### src/rtl/rriot_bus_arbiter_if.sv
// rriot_bus_arbiter_if
//   Connects the two requesters and the mcs6530 register/ROM/RAM bus to
//   rriot_bus_arbiter.
//   mN_req/we_n/rs_n/addr/wdata/lock : requester N access request and payload
//   mN_gnt/done/rdata                : grant pulse, completion pulse, read data
//   bus_a/di/we_n/rs_n               : arbiter drive towards the mcs6530
//   bus_do/oe                        : mcs6530 read data and output enable
//   slave  modport : the arbiter's view
//   master modport : the requester/device side's view
interface rriot_bus_arbiter_if #(
    parameter int AW = 10,
    parameter int DW = 8
);
    logic          m0_req;
    logic          m0_we_n;
    logic          m0_rs_n;
    logic [AW-1:0] m0_addr;
    logic [DW-1:0] m0_wdata;
    logic          m0_lock;
    logic          m0_gnt;
    logic          m0_done;
    logic [DW-1:0] m0_rdata;

    logic          m1_req;
    logic          m1_we_n;
    logic          m1_rs_n;
    logic [AW-1:0] m1_addr;
    logic [DW-1:0] m1_wdata;
    logic          m1_lock;
    logic          m1_gnt;
    logic          m1_done;
    logic [DW-1:0] m1_rdata;

    logic [AW-1:0] bus_a;
    logic [DW-1:0] bus_di;
    logic [DW-1:0] bus_do;
    logic          bus_oe;
    logic          bus_we_n;
    logic          bus_rs_n;

    modport slave (
        input  m0_req, m0_we_n, m0_rs_n, m0_addr, m0_wdata, m0_lock,
        output m0_gnt, m0_done, m0_rdata,
        input  m1_req, m1_we_n, m1_rs_n, m1_addr, m1_wdata, m1_lock,
        output m1_gnt, m1_done, m1_rdata,
        output bus_a, bus_di, bus_we_n, bus_rs_n,
        input  bus_do, bus_oe
    );

    modport master (
        output m0_req, m0_we_n, m0_rs_n, m0_addr, m0_wdata, m0_lock,
        input  m0_gnt, m0_done, m0_rdata,
        output m1_req, m1_we_n, m1_rs_n, m1_addr, m1_wdata, m1_lock,
        input  m1_gnt, m1_done, m1_rdata,
        input  bus_a, bus_di, bus_we_n, bus_rs_n,
        output bus_do, bus_oe
    );
endinterface

### src/rtl/rriot_bus_arbiter.sv
// rriot_bus_arbiter
//   Two-port round-robin arbiter and two-cycle access sequencer in front of
//   the mcs6530 RRIOT bus. Port 0 is the CPU-side model, port 1 the
//   host/debug injector. A granted owner may keep the bus for a bounded
//   chain of locked accesses.
//   phi2    : clock, rising edge
//   rst_n   : asynchronous active-low reset
//   arb_bus : requester handshakes/payloads and the mcs6530 bus (slave view)
module rriot_bus_arbiter #(
    parameter int AW       = 10,
    parameter int DW       = 8,
    parameter int MAX_LOCK = 4
) (
    input logic                 phi2,
    input logic                 rst_n,
    rriot_bus_arbiter_if.slave  arb_bus
);
    typedef enum logic [1:0] {
        IDLE = 2'd0,
        ADDR = 2'd1,
        DATA = 2'd2
    } state_t;

    localparam logic [3:0] LOCK_LIMIT = 4'(MAX_LOCK);

    state_t        state_q, state_d;
    logic          owner_q;
    logic          last_owner_q;
    logic [3:0]    lock_cnt_q, lock_cnt_d;
    logic          lat_we_n;
    logic          lat_rs_n;
    logic [AW-1:0] lat_addr;
    logic [DW-1:0] lat_wdata;
    logic          lat_lock;
    logic [1:0]    gnt_q;
    logic [1:0]    done_q;
    logic [DW-1:0] rdata0_q;
    logic [DW-1:0] rdata1_q;

    logic [1:0]    req;
    logic          rr_pick;
    logic          grant;
    logic          grant_id;
    logic [DW-1:0] read_value;

    assign req = {arb_bus.m1_req, arb_bus.m0_req};

    // On a tie the port that did not own the bus last wins; otherwise the
    // single requester wins.
    assign rr_pick = (req[0] && req[1]) ? ~last_owner_q : req[1];

    // A read with the device output disabled sees an undriven (high) bus.
    assign read_value = arb_bus.bus_oe ? arb_bus.bus_do : '1;

    always_comb begin
        state_d    = state_q;
        lock_cnt_d = lock_cnt_q;
        grant      = 1'b0;
        grant_id   = owner_q;
        unique case (state_q)
            IDLE: begin
                if (|req) begin
                    state_d    = ADDR;
                    grant      = 1'b1;
                    grant_id   = rr_pick;
                    lock_cnt_d = 4'd1;
                end
            end
            ADDR: begin
                state_d = DATA;
            end
            DATA: begin
                // Lock continuation beats round-robin until the chain hits the
                // bound, and past the bound only while the other port is idle.
                if (req[owner_q] && lat_lock &&
                    ((lock_cnt_q < LOCK_LIMIT) || !req[~owner_q])) begin
                    state_d    = ADDR;
                    grant      = 1'b1;
                    grant_id   = owner_q;
                    lock_cnt_d = (lock_cnt_q == 4'hF) ? 4'hF : lock_cnt_q + 4'd1;
                end else if (|req) begin
                    state_d    = ADDR;
                    grant      = 1'b1;
                    grant_id   = rr_pick;
                    lock_cnt_d = 4'd1;
                end else begin
                    state_d    = IDLE;
                    lock_cnt_d = '0;
                end
            end
            default: begin
                state_d    = IDLE;
                lock_cnt_d = '0;
            end
        endcase
    end

    always_ff @(posedge phi2 or negedge rst_n) begin
        if (!rst_n) begin
            state_q      <= IDLE;
            owner_q      <= 1'b0;
            last_owner_q <= 1'b1;
            lock_cnt_q   <= '0;
            lat_we_n     <= 1'b1;
            lat_rs_n     <= 1'b1;
            lat_addr     <= '0;
            lat_wdata    <= '0;
            lat_lock     <= 1'b0;
            gnt_q        <= '0;
            done_q       <= '0;
            rdata0_q     <= '0;
            rdata1_q     <= '0;
        end else begin
            state_q    <= state_d;
            lock_cnt_q <= lock_cnt_d;
            gnt_q      <= '0;
            done_q     <= '0;
            if (grant) begin
                gnt_q[grant_id] <= 1'b1;
                owner_q         <= grant_id;
                last_owner_q    <= grant_id;
                lat_we_n        <= grant_id ? arb_bus.m1_we_n  : arb_bus.m0_we_n;
                lat_rs_n        <= grant_id ? arb_bus.m1_rs_n  : arb_bus.m0_rs_n;
                lat_addr        <= grant_id ? arb_bus.m1_addr  : arb_bus.m0_addr;
                lat_wdata       <= grant_id ? arb_bus.m1_wdata : arb_bus.m0_wdata;
                lat_lock        <= grant_id ? arb_bus.m1_lock  : arb_bus.m0_lock;
            end
            if (state_q == DATA) begin
                done_q[owner_q] <= 1'b1;
                if (lat_we_n) begin
                    if (owner_q) begin
                        rdata1_q <= read_value;
                    end else begin
                        rdata0_q <= read_value;
                    end
                end
            end
        end
    end

    // Bus drive comes only from the latched payload; the write strobe is
    // confined to the address cycle and falls back to idle values on reset.
    always_comb begin
        arb_bus.bus_a    = '0;
        arb_bus.bus_di   = '0;
        arb_bus.bus_rs_n = 1'b1;
        arb_bus.bus_we_n = 1'b1;
        if (state_q != IDLE) begin
            arb_bus.bus_a    = lat_addr;
            arb_bus.bus_di   = lat_wdata;
            arb_bus.bus_rs_n = lat_rs_n;
        end
        if (state_q == ADDR) begin
            arb_bus.bus_we_n = lat_we_n;
        end
    end

    assign arb_bus.m0_gnt   = gnt_q[0];
    assign arb_bus.m1_gnt   = gnt_q[1];
    assign arb_bus.m0_done  = done_q[0];
    assign arb_bus.m1_done  = done_q[1];
    assign arb_bus.m0_rdata = rdata0_q;
    assign arb_bus.m1_rdata = rdata1_q;
endmodule

### src/flat_wrapper.sv
// flat-port wrapper written by rule: the top's interface ports become plain ports
module rriot_bus_arbiter_flat 
#(
    parameter int AW       = 10,
    parameter int DW       = 8,
    parameter int MAX_LOCK = 4
)
  (phi2, rst_n, arb_bus_m0_req, arb_bus_m0_we_n, arb_bus_m0_rs_n, arb_bus_m0_addr, arb_bus_m0_wdata, arb_bus_m0_lock, arb_bus_m0_gnt, arb_bus_m0_done, arb_bus_m0_rdata, arb_bus_m1_req, arb_bus_m1_we_n, arb_bus_m1_rs_n, arb_bus_m1_addr, arb_bus_m1_wdata, arb_bus_m1_lock, arb_bus_m1_gnt, arb_bus_m1_done, arb_bus_m1_rdata, arb_bus_bus_a, arb_bus_bus_di, arb_bus_bus_we_n, arb_bus_bus_rs_n, arb_bus_bus_do, arb_bus_bus_oe);
  rriot_bus_arbiter_if #(.AW(AW), .DW(DW)) arb_bus_i ();
  input logic phi2;
  input logic rst_n;
  input wire logic [$bits(arb_bus_i.m0_req)-1:0] arb_bus_m0_req;
  input wire logic [$bits(arb_bus_i.m0_we_n)-1:0] arb_bus_m0_we_n;
  input wire logic [$bits(arb_bus_i.m0_rs_n)-1:0] arb_bus_m0_rs_n;
  input wire logic [$bits(arb_bus_i.m0_addr)-1:0] arb_bus_m0_addr;
  input wire logic [$bits(arb_bus_i.m0_wdata)-1:0] arb_bus_m0_wdata;
  input wire logic [$bits(arb_bus_i.m0_lock)-1:0] arb_bus_m0_lock;
  output wire logic [$bits(arb_bus_i.m0_gnt)-1:0] arb_bus_m0_gnt;
  output wire logic [$bits(arb_bus_i.m0_done)-1:0] arb_bus_m0_done;
  output wire logic [$bits(arb_bus_i.m0_rdata)-1:0] arb_bus_m0_rdata;
  input wire logic [$bits(arb_bus_i.m1_req)-1:0] arb_bus_m1_req;
  input wire logic [$bits(arb_bus_i.m1_we_n)-1:0] arb_bus_m1_we_n;
  input wire logic [$bits(arb_bus_i.m1_rs_n)-1:0] arb_bus_m1_rs_n;
  input wire logic [$bits(arb_bus_i.m1_addr)-1:0] arb_bus_m1_addr;
  input wire logic [$bits(arb_bus_i.m1_wdata)-1:0] arb_bus_m1_wdata;
  input wire logic [$bits(arb_bus_i.m1_lock)-1:0] arb_bus_m1_lock;
  output wire logic [$bits(arb_bus_i.m1_gnt)-1:0] arb_bus_m1_gnt;
  output wire logic [$bits(arb_bus_i.m1_done)-1:0] arb_bus_m1_done;
  output wire logic [$bits(arb_bus_i.m1_rdata)-1:0] arb_bus_m1_rdata;
  output wire logic [$bits(arb_bus_i.bus_a)-1:0] arb_bus_bus_a;
  output wire logic [$bits(arb_bus_i.bus_di)-1:0] arb_bus_bus_di;
  output wire logic [$bits(arb_bus_i.bus_we_n)-1:0] arb_bus_bus_we_n;
  output wire logic [$bits(arb_bus_i.bus_rs_n)-1:0] arb_bus_bus_rs_n;
  input wire logic [$bits(arb_bus_i.bus_do)-1:0] arb_bus_bus_do;
  input wire logic [$bits(arb_bus_i.bus_oe)-1:0] arb_bus_bus_oe;
  assign arb_bus_i.m0_req = arb_bus_m0_req;
  assign arb_bus_i.m0_we_n = arb_bus_m0_we_n;
  assign arb_bus_i.m0_rs_n = arb_bus_m0_rs_n;
  assign arb_bus_i.m0_addr = arb_bus_m0_addr;
  assign arb_bus_i.m0_wdata = arb_bus_m0_wdata;
  assign arb_bus_i.m0_lock = arb_bus_m0_lock;
  assign arb_bus_m0_gnt = arb_bus_i.m0_gnt;
  assign arb_bus_m0_done = arb_bus_i.m0_done;
  assign arb_bus_m0_rdata = arb_bus_i.m0_rdata;
  assign arb_bus_i.m1_req = arb_bus_m1_req;
  assign arb_bus_i.m1_we_n = arb_bus_m1_we_n;
  assign arb_bus_i.m1_rs_n = arb_bus_m1_rs_n;
  assign arb_bus_i.m1_addr = arb_bus_m1_addr;
  assign arb_bus_i.m1_wdata = arb_bus_m1_wdata;
  assign arb_bus_i.m1_lock = arb_bus_m1_lock;
  assign arb_bus_m1_gnt = arb_bus_i.m1_gnt;
  assign arb_bus_m1_done = arb_bus_i.m1_done;
  assign arb_bus_m1_rdata = arb_bus_i.m1_rdata;
  assign arb_bus_bus_a = arb_bus_i.bus_a;
  assign arb_bus_bus_di = arb_bus_i.bus_di;
  assign arb_bus_bus_we_n = arb_bus_i.bus_we_n;
  assign arb_bus_bus_rs_n = arb_bus_i.bus_rs_n;
  assign arb_bus_i.bus_do = arb_bus_bus_do;
  assign arb_bus_i.bus_oe = arb_bus_bus_oe;
  rriot_bus_arbiter #(.AW(AW), .DW(DW), .MAX_LOCK(MAX_LOCK)) u_core (.phi2(phi2), .rst_n(rst_n), .arb_bus(arb_bus_i));
endmodule
### config.mk
export PLATFORM = ihp-sg13g2
export DESIGN_NAME = rriot_bus_arbiter_flat
export DESIGN_NICKNAME = d
export VERILOG_FILES = /design/src/rtl/rriot_bus_arbiter_if.sv /design/src/rtl/rriot_bus_arbiter.sv /design/src/flat_wrapper.sv
export SDC_FILE = /design/constraint.sdc
export NUM_CORES = 1
export LEC_CHECK = 0
export BUFFER_PORTS_ARGS = -buffer_cell sg13g2_buf_4
export CORE_MARGIN = 35
export CORE_UTILIZATION = 56
export CTS_CLUSTER_SIZE = 5
export DETAILED_ROUTE_END_ITERATION = 8
export GPL_TIMING_DRIVEN = 0
export PLACE_DENSITY = 0.95
export SLEW_MARGIN = 20
export SYNTH_ARGS = -nofsm -noshare
export SYNTH_HDL_FRONTEND = slang
export SYNTH_SLANG_ARGS = --single-unit
### constraint.sdc
create_clock -name phi2 -period 2.5 [get_ports phi2]
set_input_delay 0.25 -clock phi2 [delete_from_list [all_inputs] [get_ports phi2]]
set_output_delay 0.25 -clock phi2 [all_outputs]
set_load 0.05 [all_outputs]
==> out/metrics.yaml <==
status: "completed"
crit_fanout: 8
routed-wl-metal3_mm: 6.72
wl_metal2_mm: 6.49
gr-total-overflow: 0
drcViolationCount: 0
drive_gt1_frac: 0.243
yosysSeqAreaShare: 0.493
final_cell_mix: "107 x buf_4, 73 x inv_1, 49 x dfrbpq_1"
finalSetupViolCount: 0
tritoncts: "done"
place_congestion: 0.571
switchingPower_mw: 0.935
worstMarginPinSlew_ns: 0.404
wl_metal4_um: 921
slowest_stage: "buf_1"
cp-start-kind: "flop"
num_rows: 23
relSlewSlack: 0.839
numCtsBuffers: 9
clock_path_buffers: 2
fin_tns_setup_ns: 0
cp_common_cell: "buf_1"
finish.utilization: 0.815
vias_per_cell: 6.11
synth_cell_types: 23
dr.first_iter.drc_count: 243
syn_inst: 333
die_area_mm2: 0.0266
post_cts_resized: 0
cp.arrival_ns: 1.56
dieHeight_um: 163
critPathMaxStageDelay_ns: 0.23
ios: 95
rsz0062_at_grt: "false"
fin_worst_skew_ns: 0.00780
critPathRequiredTime_ns: 2.25
sw_frac_of_total: 0.331
ys.warnings.count: 1
cts_setup_buffers: 0
h-tree-depth: 3
grt_pass1_wl_mm: 20.8
port_buffers: 94
drv_fanout: 0
grt_max_degree: 9
ys_top_cells_by_area: "dfrbpq_1 49%, inv_1 7.4%, a21oi_1 7.1%, a221oi_1 6.6%, nor2_1 6.1%"
whs_ns: 0.166
hold_class: "input pin to flop"
area_delta_synth_final_pct: 35.5
max_freq_mhz: 552
p_comb_frac: 0.371
regToRegStartpoint: "u_core.lock_cnt_q[2]"
start_util: 0.601
ir_drop_mv: 3.47
n_antenna_cell: 0
cts.clk_slew.worst_paths_ns: 0.05
hold_viol: 0
dr_total_vias: 2871
whs_path_depth: 2
crit_path_end_kind: "primary output"
syn-num-nets: 388
p_per_area_mw_per_mm2: 428
ys_seq_elements: 49
cts.sink_count: 49
ctsHoldBuffers: 0
fin_crit_sh: 0.725
pwr-share-seq: 0.513
place_hpwl_mm: 11.7
rrSetupSlack_ns: 0.91
reg2reg_to: "u_core.lat_addr[3]"
p_leak_nw: 149
holdCritStartpoint: "arb_bus_m0_we_n"
tapCellCount: 0
root_buffer: "buf_4"
core-area_mm2: 0.00810
worst_slack_ns: 0.688
syn_area_per_cell_um2: 14.6
slew_violations: 0
nNetsFinal: 520
drt-pass1-iter-count: 4
antenna_found_initial: 0
clock_latency_ns: 0.24
hold_end: "u_core.lat_we_n"
post-place-ws_ns: 0.937
die_w_um: 163
drt_wl_total_mm: 14.2
p_clk_frac: 0.116
synth_top_area_frac: 0.493
grt_pass1_vias: 2824
cp_cell_sequence: "buf_2 -> buf_1 -> nor2_1 -> buf_1 -> buf_1 -> buf_1 -> nor2_1 -> buf_4"
final_common_cell: "buf_4"
synthesis.area_mm2: 0.00487
fillCellCount: 312
yosysTopAreaCell: "dfrbpq_1"
crit_type: "flop to primary output"
fin_crit_ns: 1.81
p_int_mw: 1.89
wl_per_cell_um: 30.1
drv_cap: 0
grt_use_total: 0.0716
reg2regPathDepth: 6
ant_nets: 0
power by group through the flow:
stage,clock network (mW),registers [mW],logic (mW)
after floorplan,0,1.66,0.393
after global placement,0,1.45,0.999
after detailed placement,0,1.46,1.05
after CTS,0.328,1.45,1.06
after global routing,0.356,1.46,1.12
final,0.328,1.45,1.05
Yosys cell counts:
cell type / number
and3_1: 4
buf_2: 4
inv_1: 66
or2_1: 3
nand2b_1: 4
nand3_1: 2
a21oi_1: 38
a21o_1: 2
nand2_1: 6
or4_1: 1
and4_1: 4
dfrbpq_1: 49
and2_1: 4
nor2_1: 41
a21oi_2: 1
mux2_1: 3
a221oi_1: 22
buf_4: 4
nor3_1: 25
nor2b_1: 11
o21ai_1: 25
nor3_2: 2
buf_1: 12
kinds of logic (layout without fill, tap and decap cells):
kind of cell           count (synthesis)  after routing  synth area share
buffers and inverters                 86            223             0.111
multiplexers                           3              3            0.0112
AO/OA/AOI/OAI                         88             88             0.191
flip-flops                            49             49             0.493
AND/OR/NAND/NOR                      107            107             0.193
through the flow:
stage / instance area, um^2 / instances / total power, mW
after floorplan: 4870 / 333 / 2.05
after global placement: 6230 / 427 / 2.45
after detailed placement: 6430 / 454 / 2.51
after CTS: 6600 / 470 / 2.83
after global routing: 6600 / 470 / 2.93
final: 6600 / 470 / 2.82
worst max-delay path, delay by kind of cell (launching register included):
kind          cells  cell delay [ns]
simple gates      2             0.25
flops             1             0.17
buf+inv           6             0.90
layout make-up:
cell class | count | area [um^2] | area share
sequential | 49 | 2400 | 0.364
multi-input combinational | 198 | 1930 | 0.292
buffer | 20 | 181 | 0.0275
clock buffer | 9 | 131 | 0.0198
inverter | 66 | 359 | 0.0545
clock inverter | 7 | 38.1 | 0.00578
timing repair buffer | 121 | 1560 | 0.237
worst max-delay path by stage:
stage,from,endpoint,depth (start not counted)
finish,u_core.state_q[0],arb_bus_bus_di[1],8
global route,u_core.state_q[0],arb_bus_bus_di[6],8
detailed placement,u_core.lock_cnt_q[2],u_core.lat_addr[8],6
CTS,u_core.state_q[0],arb_bus_bus_di[2],8
floorplan,u_core.state_q[1],arb_bus_bus_a[6],4
global placement,u_core.state_q[0],arb_bus_bus_di[2],5
registers in the layout, summed over array words and instances, names as in the netlist, 2 cells and up:
name / cells
u_core.lat_wdata: 8
u_core.lock_cnt_q: 4
u_core.state_q: 2
u_core.arb_bus.m1_rdata: 8
u_core.gnt_q: 2
u_core.done_q: 2
u_core.arb_bus.m0_rdata: 8
u_core.lat_addr: 10
layer usage:
layer / vias up / track usage / share of wire
Metal1: 1418 / - / -
Metal2: 1269 / 0.172 / 0.46
Metal3: 177 / 0.120 / 0.47
Metal4: 7 / 0.000671 / 0.065
Metal5: - / 0 / 0.0016
Note: power is estimated with default switching activity, not from simulation.
